==> src/rtl/mem_word_master.sv <==
// Byte-serial RAM initiator: splits one NBYTES-wide load/store into consecutive
// byte transactions on the 8-bit RAM port and returns the assembled word or a store ack.
module mem_word_master #(
    parameter int unsigned NBYTES     = 4,
    parameter bit          BIG_ENDIAN = 1'b0
) (
    input  logic                  clk,
    input  logic                  reset,
    input  logic                  req_valid,
    output logic                  req_ready,
    input  logic                  req_write,
    input  logic [7:0]            req_addr,
    input  logic [8*NBYTES-1:0]   req_wdata,
    output logic                  resp_valid,
    output logic [8*NBYTES-1:0]   resp_rdata,
    output logic                  memwrite,
    output logic [7:0]            adr,
    output logic [7:0]            writedata,
    input  logic [7:0]            memdata
);

    localparam int unsigned W  = 8 * NBYTES;
    localparam int unsigned CW = 3;
    localparam logic [CW-1:0] LAST = CW'(NBYTES - 1);

    typedef enum logic [1:0] {
        IDLE,
        XFER,
        RESP
    } state_t;

    state_t          state, state_n;
    logic            ready_n;
    logic            valid_n;
    logic [W-1:0]    rdata_n;
    logic            memwrite_n;
    logic [7:0]      adr_n;
    logic [7:0]      writedata_n;
    logic [CW-1:0]   cnt, cnt_n;
    logic [W-1:0]    asm_q, asm_n;
    logic            wr_q, wr_n;
    logic [7:0]      base_q, base_n;
    logic [W-1:0]    wdat_q, wdat_n;

    // Word lane holding transfer byte idx (byte 0 lives at the lowest address).
    function automatic logic [CW-1:0] lane_of(input logic [CW-1:0] idx);
        lane_of = BIG_ENDIAN ? (LAST - idx) : idx;
    endfunction

    function automatic logic [7:0] get_byte(input logic [W-1:0] word,
                                            input logic [CW-1:0] idx);
        logic [7:0]    b;
        logic [CW-1:0] ln;
        b  = 8'h00;
        ln = lane_of(idx);
        for (int unsigned j = 0; j < NBYTES; j++) begin
            if (ln == CW'(j)) begin
                b = word[8*j +: 8];
            end
        end
        return b;
    endfunction

    function automatic logic [W-1:0] set_byte(input logic [W-1:0] word,
                                              input logic [CW-1:0] idx,
                                              input logic [7:0]    b);
        logic [W-1:0]  r;
        logic [CW-1:0] ln;
        r  = word;
        ln = lane_of(idx);
        for (int unsigned j = 0; j < NBYTES; j++) begin
            if (ln == CW'(j)) begin
                r[8*j +: 8] = b;
            end
        end
        return r;
    endfunction

    // State and registered outputs; reset drops memwrite without waiting for a clock.
    always_ff @(posedge clk or posedge reset) begin
        if (reset) begin
            state      <= IDLE;
            req_ready  <= 1'b1;
            resp_valid <= 1'b0;
            resp_rdata <= '0;
            memwrite   <= 1'b0;
            adr        <= 8'h00;
            writedata  <= 8'h00;
            cnt        <= '0;
            asm_q      <= '0;
            wr_q       <= 1'b0;
            base_q     <= 8'h00;
            wdat_q     <= '0;
        end else begin
            state      <= state_n;
            req_ready  <= ready_n;
            resp_valid <= valid_n;
            resp_rdata <= rdata_n;
            memwrite   <= memwrite_n;
            adr        <= adr_n;
            writedata  <= writedata_n;
            cnt        <= cnt_n;
            asm_q      <= asm_n;
            wr_q       <= wr_n;
            base_q     <= base_n;
            wdat_q     <= wdat_n;
        end
    end

    // Next-state and next-output logic; cnt indexes the byte on the bus this cycle.
    always_comb begin
        state_n     = state;
        ready_n     = req_ready;
        valid_n     = 1'b0;
        rdata_n     = resp_rdata;
        memwrite_n  = 1'b0;
        adr_n       = adr;
        writedata_n = writedata;
        cnt_n       = cnt;
        asm_n       = asm_q;
        wr_n        = wr_q;
        base_n      = base_q;
        wdat_n      = wdat_q;

        case (state)
            IDLE: begin
                if (req_valid && req_ready) begin
                    state_n    = XFER;
                    ready_n    = 1'b0;
                    wr_n       = req_write;
                    base_n     = req_addr;
                    wdat_n     = req_wdata;
                    cnt_n      = '0;
                    asm_n      = '0;
                    adr_n      = req_addr;
                    memwrite_n = req_write;
                    if (req_write) begin
                        writedata_n = get_byte(req_wdata, '0);
                    end
                end
            end

            XFER: begin
                // memdata now carries the byte addressed during the cycle just ending
                if (!wr_q) begin
                    asm_n = set_byte(asm_q, cnt, memdata);
                end
                if (cnt == LAST) begin
                    state_n = RESP;
                    valid_n = 1'b1;
                    if (!wr_q) begin
                        rdata_n = asm_n;
                    end
                end else begin
                    cnt_n      = cnt + 1'b1;
                    adr_n      = base_q + 8'(cnt_n);
                    memwrite_n = wr_q;
                    if (wr_q) begin
                        writedata_n = get_byte(wdat_q, cnt_n);
                    end
                end
            end

            RESP: begin
                state_n = IDLE;
                ready_n = 1'b1;
                cnt_n   = '0;
            end

            default: begin
                state_n = IDLE;
                ready_n = 1'b1;
            end
        endcase
    end

endmodule

==> config.mk <==
export PLATFORM = ihp-sg13g2
export DESIGN_NAME = mem_word_master
export DESIGN_NICKNAME = d
export VERILOG_FILES = /design/src/rtl/mem_word_master.sv
export SDC_FILE = /design/constraint.sdc
export NUM_CORES = 1
export LEC_CHECK = 0
export ABC_CLOCK_PERIOD_IN_PS = 5350
export BUFFER_PORTS_ARGS = -buffer_cell sg13g2_buf_2
export CORE_MARGIN = 20
export CORE_UTILIZATION = 46
export CTS_BUF_LIST = sg13g2_buf_8
export DETAILED_ROUTE_END_ITERATION = 8
export PLACE_DENSITY_LB_ADDON = 0.1
export SYNTH_ARGS = -nofsm -noshare
export SYNTH_HDL_FRONTEND = slang
export SYNTH_SLANG_ARGS = --single-unit
export TNS_END_PERCENT = 10
==> constraint.sdc <==
create_clock -name clk -period 5.35 [get_ports clk]
set_clock_uncertainty 0.05 [all_clocks]
set_input_delay 1.07 -clock clk [delete_from_list [all_inputs] [get_ports clk]]
set_output_delay 1.07 -clock clk [all_outputs]
set_load 0.1 [all_outputs]
* Word level (Yosys, flattened, before mapping) *
Cells that the tools add are included.

word-level totals
  register bits = 129
  output and inout port bits = 51

cells by class
  reductions and logical operators = 14
  add/subtract/negate cells = 2
  bitwise gates (word level) = 2
  eq/ne operators = 13
  multiplexer cells = 32

operator list
  kind                                           count
  2-to-1 mux 8 bit                               14
  2-to-1 mux 32 bit                              2
  one-hot mux 32 bit (2 select lines)            1
  one-hot mux 8 bit (2 select lines)             2
  == test 3 x 2 -> 1 bit, second input constant  4
  != test 2 bit, second input constant           5
  one-hot mux 3 bit (3 select lines)             1
  AND reduction 3 bit                            3
  adder 8 x 3 -> 8 bit                           1
  AND reduction 2 bit                            4
  == test 3 x 1 -> 1 bit, second input constant  2
  zero test 3 bit                                2
  2-to-1 mux 3 bit                               2
  2-to-1 mux 1 bit                               5
  AND reduction 5 bit                            1
  2-to-1 mux 2 bit                               2
  one-hot mux 1 bit (2 select lines)             2
  one-hot mux 2 bit (2 select lines)             1
  adder 3 x 1 -> 3 bit, second input constant    1
  nonzero test 3 bit                             1
  == test 2 x 1 -> 1 bit, second input constant  1
  == test 2 bit, second input constant           1
  zero test 2 bit                                1
  inverter 1 bit                                 2
  2 further kinds                                2

* Logic depth before layout (Yosys ltp) *
Gate-level depths: netlist of run 1.

  word-level depth = 9
  mapped depth = 9

* Worst setup path before layout of run 1 *
OpenSTA, ideal clock, no wires.

  path kind = input-to-reg
  start point = input req_valid
  end point = register wdat_q[16]
  stages = 6
  setup time = 0.122 ns
  data arrival time = 1.832 ns
  slack = 3.347 ns
  path buffers = 3
  data required time = 5.178 ns
  cells stage by stage = nor2b_1 > and2_1 > buf_2 > buf_4 > buf_2 > mux2_1

between the ends
  word-level cells in the longest chain between the ends = 2

ends and longest elaborated chain
  element                        RTL line  source
  from (decl)                    9         input logic req_valid,
  logical AND 1 bit              127       if (req_valid && req_ready) begin
  AND reduction 2 bit (no line)  -
  to (signal assigned)           106       wdat_q <= wdat_n;
  to (decl)                      43        logic [W-1:0] wdat_q, wdat_n;

No other way between the ends.
A chain may end at the register's enable or synchronous reset.

* Worst setup path after layout of run 1 *
  start point = input req_valid
  end point = register wdat_q[9]

The elaborated chain is that of the path after synthesis.

==> results.md, run 1 <==
- Result of the run: finished with violations
- Violated checks: fanout limit
- Post-route standard cell area excluding fillers: 12,300 um2
- Number of inserted diodes: 0
- Top post-synthesis cells by area: dfrbpq_1 58%, mux2_1 12%, a21oi_1 4.2%
- Share of Yosys cell area claimed by the top area cell type: 57.7%
- Clock sink total: 121
- Final-report max-slew violation count: 0
- Total area of multi-input combinational cells: 3690 um2
- GRT Util Overall: 7.54%
- Leak pwr: 655 nW
- Routed vias: 4,166
- Floorplan Core Area: 21,400 um2
- Unrepaired setup endpoints after global routing: no
- Final critical-path required period: 2170 ps
- Origin of the critical flop-to-flop path: cnt[1]
- Startpoint type of the worst setup path: input pin
- Setup-failing EPs final: 0
- Min-Delay Startpoint: adr[0]
- Mapped Cells: 527
- Global-route wire length before repair: 30,900 um
- Area post-placement: 11,100 um2
- Detailed placement HPWL: 14,700 um
- Combined flip-flop and latch cell area: 5930 um2
- Global-route Metal2 utilization: 19.1%
- Metal4 demand-to-capacity share in global routing: 0%
- Post-Synthesis Mean Instance Area: 19.5 um2
- Number of nets at the end of the flow: 739
- Insertion delay to the later sink of the worst-skew pair: 300 ps
- Clock slew at the register clock pins of the worst setup and hold paths: 20 ps
- Worst Setup Path Type: input pin to flop
- Achievable Freq: 461 MHz
- Worst-case register-to-register setup slack: 3500 ps
- Area growth from synthesis to final layout: 19.5%
- #FFs+latches synth: 121
- Worst path required time: 5480 ps
- Well tap count: 0
- Rows: 38
- Final Hold Violating Endpoints: 0
- Final Util: 57.3%
- Via count of the first global-routing pass: 4,454
- Number of max-fanout violations in the final report: 1
- Hold/Removal Path Class: flop to flop
- GP Congestion: 0.537
- Port bufs: 102
- Total of fill cells in the finished design: 1,135
- Number of nets in the synthesized netlist: 579
- Endpoint arrival time on the critical path: 2300 ps
- Number of gates given a new drive strength after cts: 0
- Congestion Overflow GR: 0
- Yosys synthesis warning count: 1
- Top-count cell post-synth: dfrbpq_1
- Initial cell density of the core: 48.0%
- Hold_ws: 232 ps
- Post-synthesis cell type with the largest combined area: dfrbpq_1
- Worst-path fanout max: 8
- Drt pass-1 iters: 4
- Antenna Nets Post-Route: 0
- Fraction of final layout cells with drive strength greater than 1: 23.0%
- H-Tree Level Count: 5
- Clock tree root driver cell: buf_8
- Seq/Total Area, Yosys: 57.7%
- Most frequent cells after synthesis: 121 x dfrbpq_1, 70 x mux2_1, 48 x a21oi_1, 45 x o21ai_1, 35 x nand2_1
- Worst hold path stage count: 2
- Area of the die: 35,900 um2
- Final critical-path share of the clock period: 40.6%
- Register-to-Register Path Depth: 8
- GR Layer Usage Metal3: 11.8%
- Worst slew slack as a fraction of its limit: 86.6%
- Count of max-cap constraint violations: 0
- Number of antenna violations at the first check in global routing: 0
- I/O pins: 103
- Count of unresolved DRC violations after routing: 0
- Die width: 190 um
- Average wire length per cell after detail routing: 28.6 um
- Slew at the pin closest to its max-slew limit: 337 ps
- Terminus of the critical flop-to-flop path: resp_rdata[6]
- Starting DRC count in detailed routing: 188
- Maximum number of pins on one net before global-route repair: 17
- Die span in y: 190 um
- Total negative slack for setup checks: 0 ps
- Total clock buffers created by CTS: 49
- Mean number of vias per cell: 6.02
- Maximum vdd drop: 3.57 mV
- Cell variety after synth: 29
- Number of post-CTS setup repair buffers: 0
- Post-synthesis instance area: 10,300 um2
- Routed WL: 19,800 um
- Total chip power: 0.00458 W
- CTS tree: done
- Total power per unit cell area: 372 nW/um2
- Clk buf depth: 3
- Most common flop cell mapped by yosys: dfrbpq_1
- Critical Path End Type: flop
- Worst hold endpoint: adr[0]
- Most Used Layer, Global Route: Metal2
- Post-cts hold buffer count: 0
[kinds of logic (layout without fill, tap and decap cells)]
family | count (synthesis) | count (layout) | synth area share, %
compound gates | 129 | 129 | 12.4
xor+xnor | 8 | 8 | 1.13
buf+inv | 77 | 242 | 6.48
flops | 121 | 121 | 57.7
mux | 70 | 70 | 12.4
simple gates | 122 | 122 | 10.0
[per-stage QoR]
stage / std cells / setup slack (ps)
after global placement: 636 / 2900
after global routing: 692 / 3070
after detailed placement: 636 / 2870
final: 692 / 3180
after floorplan: 527 / 1950
after CTS: 692 / 3180
[cell usage in the layout (no fill, tap or decap), types with 2 or more instances in the layout]
cell type,instances
nand3b_1,4
buf_2,102
a21o_1,6
inv_1,37
buf_8,49
nand2_1,35
and2_1,13
a22oi_1,23
xor2_1,5
nand2b_1,7
mux2_1,70
dfrbpq_1,121
nor2_1,30
nand3_1,9
a221oi_1,6
o21ai_1,45
nor2b_1,16
buf_1,53
nor2_2,2
xnor2_1,3
nor3_2,2
a21oi_1,48
[how the worst max path moves through the flow]
stage | start | slack (ps) | cells after the start | end
3_3_place_gp | req_valid | 2900 | 7 | wdat_q[17]
3_5_place_dp | req_valid | 2870 | 7 | wdat_q[20]
4_1_cts | req_valid | 3180 | 7 | wdat_q[20]
2_1_floorplan | reset | 1950 | 1 | adr[0]
5_1_grt | req_valid | 3070 | 7 | wdat_q[13]
6_report | req_valid | 3180 | 7 | wdat_q[9]
[state kept, by name, indices dropped and copies added, names as in the netlist]
register / count
memwrite: 1
state: 2
req_ready: 1
adr: 8
wdat_q: 32
asm_q: 24
base_q: 8
wr_q: 1
resp_rdata: 32
resp_valid: 1
cnt: 3
writedata: 8
[per-layer routing]
layer / vias to the layer above / wire [um]
Metal4: 0 / 324
Metal3: 47 / 8620
Metal1: 2226 / -
Metal2: 1893 / 10800
Metal5: - / 0
[critical path, cell delays in order]
cell     delay (ps)
buf_2            60
nor2b_1         190
and2_1          140
buf_1           190
buf_1           220
buf_1           230
mux2_1          200
[power breakdown]
part | internal, W | switching (W) | total [W]
clock | 0.000672 | 0.000312 | 0.000984
combinational | 0.000507 | 0.00109 | 0.00160
sequential | 0.00183 | 0.000163 | 0.00199
[area by class of cell]
type,count,share of cell area (%)
clock buffers,49,9.40
multi-input cells,329,30.0
flip-flops and latches,121,48.2
inverters,31,1.39
repair buffers,155,10.7
clock inverters,7,0.310
Note: power is estimated with default switching activity, not from simulation.
==> inputs of run 2 (changes only) <==
--- a/config.mk
+++ b/config.mk
@@ -5,7 +5,8 @@
 export SDC_FILE = /design/constraint.sdc
 export NUM_CORES = 1
 export LEC_CHECK = 0
-export ABC_CLOCK_PERIOD_IN_PS = 5350
+export ABC_AREA = 1
+export ABC_CLOCK_PERIOD_IN_PS = 2090
 export BUFFER_PORTS_ARGS = -buffer_cell sg13g2_buf_2
 export CORE_MARGIN = 20
 export CORE_UTILIZATION = 46
==> constraint.sdc (replaced) <==
create_clock -name clk -period 2.09 [get_ports clk]
set_clock_uncertainty 0.05 [all_clocks]
set_input_delay 0.418 -clock clk [delete_from_list [all_inputs] [get_ports clk]]
set_output_delay 0.418 -clock clk [all_outputs]
set_load 0.1 [all_outputs]
==> results.md, run 2 <==
- Final critical-path share of the clock period: 73.2%
- Post-route standard cell area excluding fillers: 12,000 um2 (was 12,300 um2)
- Worst hold path stage count: 2 (unchanged)
- Setup-failing EPs final: 0 (unchanged)
- Startpoint type of the worst setup path: flop (was input pin)
- Family of cells with the greatest summed delay on the critical path: buffers and inverters (unchanged)
- Global-route wire length before repair: 31,000 um (was 30,900 um)
- Worst-path fanout max: 8 (unchanged)
- Routed vias: 4,307 (was 4,166)
- Worst Setup Path Type: flop to flop (was input pin to flop)
- Total clock buffers created by CTS: 49 (unchanged)
- Starting DRC count in detailed routing: 223 (was 188)
- Clock tree root driver cell: buf_8 (unchanged)
- Number of antenna violations at the first check in global routing: 0 (unchanged)
- Die width: 185 um (was 190 um)
- Number of gates given a new drive strength after cts: 0 (unchanged)
- Global-route Metal2 utilization: 19.9% (was 19.1%)
- Antenna Nets Post-Route: 0 (unchanged)
- Metal4 demand-to-capacity share in global routing: 0% (unchanged)
- Area of the die: 34,400 um2 (was 35,900 um2)
- Drt pass-1 iters: 6 (was 4)
- Maximum vdd drop: 18.1 mV (was 3.57 mV)
- Violated checks: fanout limit (unchanged)
- Most used cells in the layout excluding fill and tap cells: 121 x dfrbpq_1, 106 x buf_2, 72 x a21oi_1 (was 121 x dfrbpq_1, 102 x buf_2, 70 x mux2_1)
- Number of post-CTS setup repair buffers: 0 (unchanged)
- Final-report max-slew violation count: 0 (unchanged)
- Count of unresolved DRC violations after routing: 0 (unchanged)
- Worst-case register-to-register setup slack: 560 ps (was 3500 ps)
- CTS tree: done (unchanged)
- Registers with the most flip-flops: resp_rdata x32, wdat_q x32, asm_q x24 (unchanged)
- Most Used Layer, Global Route: Metal2 (unchanged)
- Rows: 37 (was 38)
- Insertion delay to the later sink of the worst-skew pair: 300 ps (about the same)
- Number of max-fanout violations in the final report: 1 (unchanged)
- Area post-placement: 10,900 um2 (was 11,100 um2)
- Most frequent cells after synthesis: 121 x dfrbpq_1, 72 x a21oi_1, 68 x nand2_1, 63 x nor2_1, 55 x o21ai_1 (was 121 x dfrbpq_1, 70 x mux2_1, 48 x a21oi_1, 45 x o21ai_1, 35 x nand2_1)
- Area growth from synthesis to final layout: 23.7% (was 19.5%)
- Via count of the first global-routing pass: 4,655 (was 4,454)
- Floorplan Core Area: 20,300 um2 (was 21,400 um2)
- Crit path buffers/inverters: 4 (unchanged)
- Initial cell density of the core: 48.0% (about the same)
- Most common flop cell mapped by yosys: dfrbpq_1 (unchanged)
- Sum of Metal4 wire segment lengths after detailed routing: 156 um (was 324 um)
- GR Layer Usage Metal3: 12.7% (was 11.8%)
- Min-Delay Startpoint: resp_rdata[30] (was adr[0])
- Yosys synthesis warning count: 1 (unchanged)
- Biggest cell delay along the critical path: 220 ps (was 230 ps)
- Mapped Cells: 543 (was 527)
- Leading cell type in the layout, fill and taps excluded: dfrbpq_1 (unchanged)
- Mean number of vias per cell: 5.88 (was 6.02)
- Fraction of final layout cells with drive strength greater than 1: 23.2% (was 23.0%)
- Slew at the pin closest to its max-slew limit: 484 ps (was 337 ps)
- Top post-synthesis cells by area: dfrbpq_1 61%, a21oi_1 6.7%, mux2_1 5.6% (was dfrbpq_1 58%, mux2_1 12%, a21oi_1 4.2%)
- Terminus of the critical flop-to-flop path: resp_rdata[10] (was resp_rdata[6])
- CP Cell Sequence: nor2_2, inv_1, nor2_1, nand2_2, inv_1, buf_1, buf_1, nor2_1, a21oi_1 (was buf_2, nor2b_1, and2_1, buf_1, buf_1, buf_1, mux2_1)
- Hold/Removal Path Class: flop to flop (unchanged)
- GP Congestion: 0.526 (was 0.537)
- Result of the run: finished with violations (unchanged)
- Routed wl Metal3: 8880 um (was 8620 um)
- Post-Synthesis Mean Instance Area: 17.9 um2 (was 19.5 um2)
- Share of Yosys cell area claimed by the top area cell type: 60.9% (was 57.7%)
- Die span in y: 185 um (was 190 um)
- Unrepaired setup endpoints after global routing: no (unchanged)
- Cell variety after synth: 27 (was 29)
- Worst hold endpoint: resp_rdata[30] (was adr[0])
- Post-cts hold buffer count: 0 (unchanged)
- Clk buf depth: 3 (unchanged)
- Total power per unit cell area: 952 nW/um2 (was 372 nW/um2)
- Post-synthesis cell type with the largest combined area: dfrbpq_1 (unchanged)
- Clock slew at the register clock pins of the worst setup and hold paths: 20 ps (about the same)
- Worst slew slack as a fraction of its limit: 80.7% (was 86.6%)
- I/O pins: 103 (unchanged)
- Critical Path End Type: flop (unchanged)
- Port bufs: 102 (unchanged)
- Register-to-Register Path Depth: 9 (was 8)
- Worst path required time: 2200 ps (was 5480 ps)
- Number of nets in the synthesized netlist: 595 (was 579)
- GRT Util Overall: 7.94% (was 7.54%)
- Endpoint arrival time on the critical path: 1640 ps (was 2300 ps)
- Routed WL: 19,700 um (was 19,800 um)
- Leak pwr: 593 nW (was 655 nW)
- Seq/Total Area, Yosys: 60.9% (was 57.7%)
- Origin of the critical flop-to-flop path: state[1] (was cnt[1])
- Detailed placement HPWL: 15,000 um (was 14,700 um)
- Average wire length per cell after detail routing: 26.9 um (was 28.6 um)
- Congestion Overflow GR: 0 (unchanged)
- Clock sink total: 121 (unchanged)
- Maximum number of pins on one net before global-route repair: 17 (unchanged)
- Total negative slack for setup checks: 0 ps (unchanged)
- Sum of routed wire segments on Metal2: 10,700 um (was 10,800 um)
- Achievable Freq: 654 MHz
- Final critical-path required period: 1530 ps
- Number of nets at the end of the flow: 779 (was 739)
- #FFs+latches synth: 121 (unchanged)
- Number of inserted diodes: 0 (unchanged)
- Critical Path Slowest Stage Cell: dfrbpq_1 (was buf_1)
- Count of max-cap constraint violations: 0 (unchanged)
- Well tap count: 0 (unchanged)
- Post-synthesis instance area: 9740 um2 (was 10,300 um2)
- H-Tree Level Count: 5 (unchanged)
- Top-count cell post-synth: dfrbpq_1 (unchanged)
- Final Hold Violating Endpoints: 0 (unchanged)
-- run 2: cell count changes in the layout (fill, tap and decap cells not counted), sizes merged, moves of 5 or more --
cell    before  now
nor2        32   65
mux2        70   30
a21oi       49   72
and2        13    0
inv         38   56
nor2b       17    3
o21ai       45   55
nand2       36   74
nand2b       7    2
a221oi       6    0
buf        204  210
-- run 2: area by class of cell --
cell class | count | area, um2
timing repair buffer | 161 | 1360
inverter | 49 | 274
sequential | 121 | 5930
multi-input combinational | 345 | 3290
fill | 1081 | 8220
clock buffer | 49 | 1160
clock inverter | 7 | 38.1
-- run 2: power breakdown --
group / total, W / internal (W) / switching, W
clock: 0.00252 / 0.00172 / 0.000795
sequential: 0.00498 / 0.00461 / 0.000367
combinational: 0.00398 / 0.00105 / 0.00293
-- run 2: metal layers --
metal,part of all wire (%),vias up
Metal1,-,2296
Metal2,54,1987
Metal3,45,24
Metal4,0.79,0
Metal5,0,-
-- run 2: worst max-delay path by stage --
stage | startpoint | to | slack [ps] | depth (start not counted)
5_1_grt | state[1] | resp_rdata[11] | 400 | 9
3_3_place_gp | req_valid | writedata[6] | 480 | 9
6_report | state[1] | resp_rdata[10] | 560 | 9
2_1_floorplan | reset | adr[0] | 350 | 1
4_1_cts | state[1] | resp_rdata[10] | 560 | 9
3_5_place_dp | req_valid | writedata[3] | 430 | 9
-- run 2: worst min-delay path, delay by kind of cell, from the launching register on --
kind,cells,cell delay (ps)
AOI/OAI and AO/OA,1,40
and+or+nand+nor,1,40
DFF,1,170
-- run 2: stage by stage --
step / instances / utilization [%] / total power, W / hold slack (ps) / setup slack, ps
detailed placement: 676 / 53.5 / 0.00900 / 231 / 426
global route: 732 / 59.4 / 0.0120 / 219 / 399
floorplan: 543 / - / 0.00804 / 217 / 353
global placement: 676 / 53.5 / 0.00895 / 227 / 483
CTS: 732 / 59.4 / 0.0115 / 235 / 561
finish: 732 / 59.4 / 0.0115 / 237 / 560
-- run 2: cell families after synthesis --
family	Yosys count	synth area share [%]
multiplexers	30	5.59
AO/OA/AOI/OAI	155	15.1
XOR/XNOR	4	0.596
AND/OR/NAND/NOR	156	12.6
buffers and inverters	77	5.31
flip-flops	121	60.9
==> inputs of run 3 (changes only) <==
--- a/config.mk
+++ b/config.mk
@@ -6,7 +6,7 @@
 export NUM_CORES = 1
 export LEC_CHECK = 0
 export ABC_AREA = 1
-export ABC_CLOCK_PERIOD_IN_PS = 2090
+export ABC_CLOCK_PERIOD_IN_PS = 1230
 export BUFFER_PORTS_ARGS = -buffer_cell sg13g2_buf_2
 export CORE_MARGIN = 20
 export CORE_UTILIZATION = 46
==> constraint.sdc (replaced) <==
create_clock -name clk -period 1.23 [get_ports clk]
set_clock_uncertainty 0.05 [all_clocks]
set_input_delay 0.246 -clock clk [delete_from_list [all_inputs] [get_ports clk]]
set_output_delay 0.246 -clock clk [all_outputs]
set_load 0.1 [all_outputs]
==> results.md, run 3 (synthesis gave the netlist of run 2 again) <==
- Most used cells in the layout excluding fill and tap cells: 131 x buf_2, 119 x dfrbpq_1, 70 x a21oi_1 (was 121 x dfrbpq_1, 106 x buf_2, 72 x a21oi_1)
- Number of max-fanout violations in the final report: 1 (unchanged)
- Total negative slack for setup checks: -81.2 ps (was 0 ps)
- Worst hold path stage count: 3 (was 2)
- Final Hold Violating Endpoints: 0 (unchanged)
- Number of antenna violations at the first check in global routing: 0 (unchanged)
- Achievable Freq: 784 MHz (was 654 MHz)
- Maximum number of pins on one net before global-route repair: 17 (unchanged)
- Worst-case register-to-register setup slack: -50 ps (was 560 ps)
- Antenna Nets Post-Route: 0 (unchanged)
- Violated checks: fanout limit, setup timing (was fanout limit)
- Registers with the most flip-flops: resp_rdata x32, wdat_q x32, asm_q x24 (unchanged)
- Endpoint arrival time on the critical path: 1400 ps (was 1640 ps)
- Combined flip-flop and latch cell area: 5930 um2 (about the same)
- Maximum vdd drop: 26.8 mV (was 18.1 mV)
- Congestion Overflow GR: 0 (unchanged)
- Rows: 37 (unchanged)
- Clock sink total: 121 (unchanged)
- Critical Path End Type: flop (unchanged)
- Startpoint type of the worst setup path: flop (unchanged)
- Setup slack after layout: -45.7 ps (was 560 ps)
- Insertion delay to the later sink of the worst-skew pair: 300 ps (about the same)
- Average wire length per cell after detail routing: 25.4 um (was 26.9 um)
- Floorplan Core Area: 20,300 um2 (unchanged)
- Leading cell type in the layout, fill and taps excluded: buf_2 (was dfrbpq_1)
- H-Tree Level Count: 5 (unchanged)
- I/O pins: 103 (unchanged)
- Total power per unit cell area: 1580 nW/um2 (was 952 nW/um2)
- Unrepaired setup endpoints after global routing: yes (was no)
- Total clock buffers created by CTS: 49 (unchanged)
- Fraction of final layout cells with drive strength greater than 1: 30.3% (was 23.2%)
- Total of fill cells in the finished design: 1,059 (was 1,081)
- Count of placed standard cells in the final layout, fillers left out: 776 (was 732)
- Routed WL: 19,700 um (about the same)
- Worst slew slack as a fraction of its limit: 90.7% (was 80.7%)
- Final critical-path required period: 1280 ps (was 1530 ps)
- CP Cell Sequence: xnor2_1, nor2_2, a21oi_2, nor2_2, nor2b_2, nor3_2, nand2_2, xnor2_1, o21ai_1, nand2_1 (was nor2_2, inv_1, nor2_1, nand2_2, inv_1, buf_1, buf_1, nor2_1, a21oi_1)
- Clk buf depth: 3 (unchanged)
- Setup-failing EPs final: 3 (was 0)
- Count of unresolved DRC violations after routing: 0 (unchanged)
- Final critical-path share of the clock period: 104% (was 73.2%)
- Register-to-Register Path Depth: 10 (was 9)
- Routed vias: 4,425 (was 4,307)
- Result of the run: finished with violations (unchanged)
- Via count of the first global-routing pass: 4,763 (was 4,655)
- Global-route wire length before repair: 31,200 um (was 31,000 um)
- Detailed placement HPWL: 15,100 um (was 15,000 um)
- GRT Util Overall: 7.92% (was 7.94%)
- Area growth from synthesis to final layout: 30.7% (was 23.7%)
- Total area of multi-input combinational cells: 3350 um2 (was 3290 um2)
- Clock tree root driver cell: buf_8 (unchanged)
- Mean number of vias per cell: 5.70 (was 5.88)
- Well tap count: 0 (unchanged)
- Initial cell density of the core: 48.0% (unchanged)
- Die width: 185 um (unchanged)
- Die span in y: 185 um (unchanged)
- Hold/Removal Path Class: input pin to flop (was flop to flop)
- Slew at the pin closest to its max-slew limit: 234 ps (was 484 ps)
- Final-report max-slew violation count: 0 (unchanged)
- Worst-path fanout max: 6 (was 8)
- Critical Path Slowest Stage Cell: dfrbpq_2 (was dfrbpq_1)
- Number of inserted diodes: 0 (unchanged)
- Setup slack at placement: -85.9 ps (was 426 ps)
- Number of nets at the end of the flow: 823 (was 779)
- Biggest cell delay along the critical path: 210 ps (was 220 ps)
- Post-cts hold buffer count: 0 (unchanged)
- Total chip power: 0.0202 W (was 0.0115 W)
- Leak pwr: 561 nW (was 593 nW)
- Placed cells: 716 (was 676)
- Count of max-cap constraint violations: 0 (unchanged)
- Starting DRC count in detailed routing: 171 (was 223)
- CTS tree: done (unchanged)
- Worst path required time: 1360 ps (was 2200 ps)
- Clock slew at the register clock pins of the worst setup and hold paths: 20 ps (about the same)
- Worst Setup Path Type: flop to flop (unchanged)
- GP Congestion: 0.517 (was 0.526)
- Port bufs: 102 (unchanged)
- Drt pass-1 iters: 4 (was 6)
- Area of the die: 34,400 um2 (unchanged)
run 3: cell types whose count changed in the layout (fill, tap and decap cells not counted), sizes merged:
cell / delta
buf: +44
run 3: timing repair:
action / 4_1_cts / 5_1_grt
gates resized for setup: 6 / 25
endpoints found under the hold margin: 0 / 0
setup buffers: 7 / 2
endpoints found under the setup margin: 30 / 61
pin swaps: 6 / 12
run 3: metrics by stage:
stage / area, um2 / util, % / hold WS (ps)
2_1_floorplan: 9740 / - / 217
4_1_cts: 12700 / 62.5 / 63.1
6_report: 12700 / 62.8 / 76.7
5_1_grt: 12700 / 62.8 / 63.4
3_3_place_gp: 11400 / 56.2 / 226
3_5_place_dp: 11400 / 56.2 / 231
run 3: worst max-delay path, delay by kind of cell, from the launching register on:
| kind | cells | cell delay, ps |
|---|---|---|
| simple gates | 6 | 520 |
| xor+xnor | 2 | 250 |
| flops | 1 | 210 |
| compound gates | 2 | 140 |
run 3: final cells by class:
cell class                      instances  share of cell area, %
Inverter                               49                   2.24
Timing Repair Buffer                  205                   15.5
Multi-Input combinational cell        345                   26.3
Sequential cell                       121                   46.6
Clock inverter                          7                  0.299
Clock buffer                           49                   9.08
run 3: metal layers:
metal	vias to the layer above	wire length (um)	share of wire (%)	track usage (%)
Metal4	0	269	1.4	0
Metal5	-	0	0	0
Metal3	46	8750	44	12.6
Metal2	2004	10700	54	19.9
Metal1	2375	-	-	-
run 3: path summary, 6_finish.rpt:
kind,to,startpoint
max in group asynchronous,base_q[7],reset
worst min-delay path,wdat_q[18],req_wdata[18]
worst min register to register,resp_rdata[25],resp_rdata[25]
min in group asynchronous,wdat_q[6],reset
worst max-delay path,adr[6],cnt[0]
worst max register to register,adr[6],cnt[0]
run 3: power breakdown:
group | internal [W] | switching (W) | total (W)
Sequential | 0.00784 | 0.000606 | 0.00845
Clock | 0.00292 | 0.00135 | 0.00427
Combinational | 0.00230 | 0.00514 | 0.00744
Total | 0.0131 | 0.00709 | 0.0202
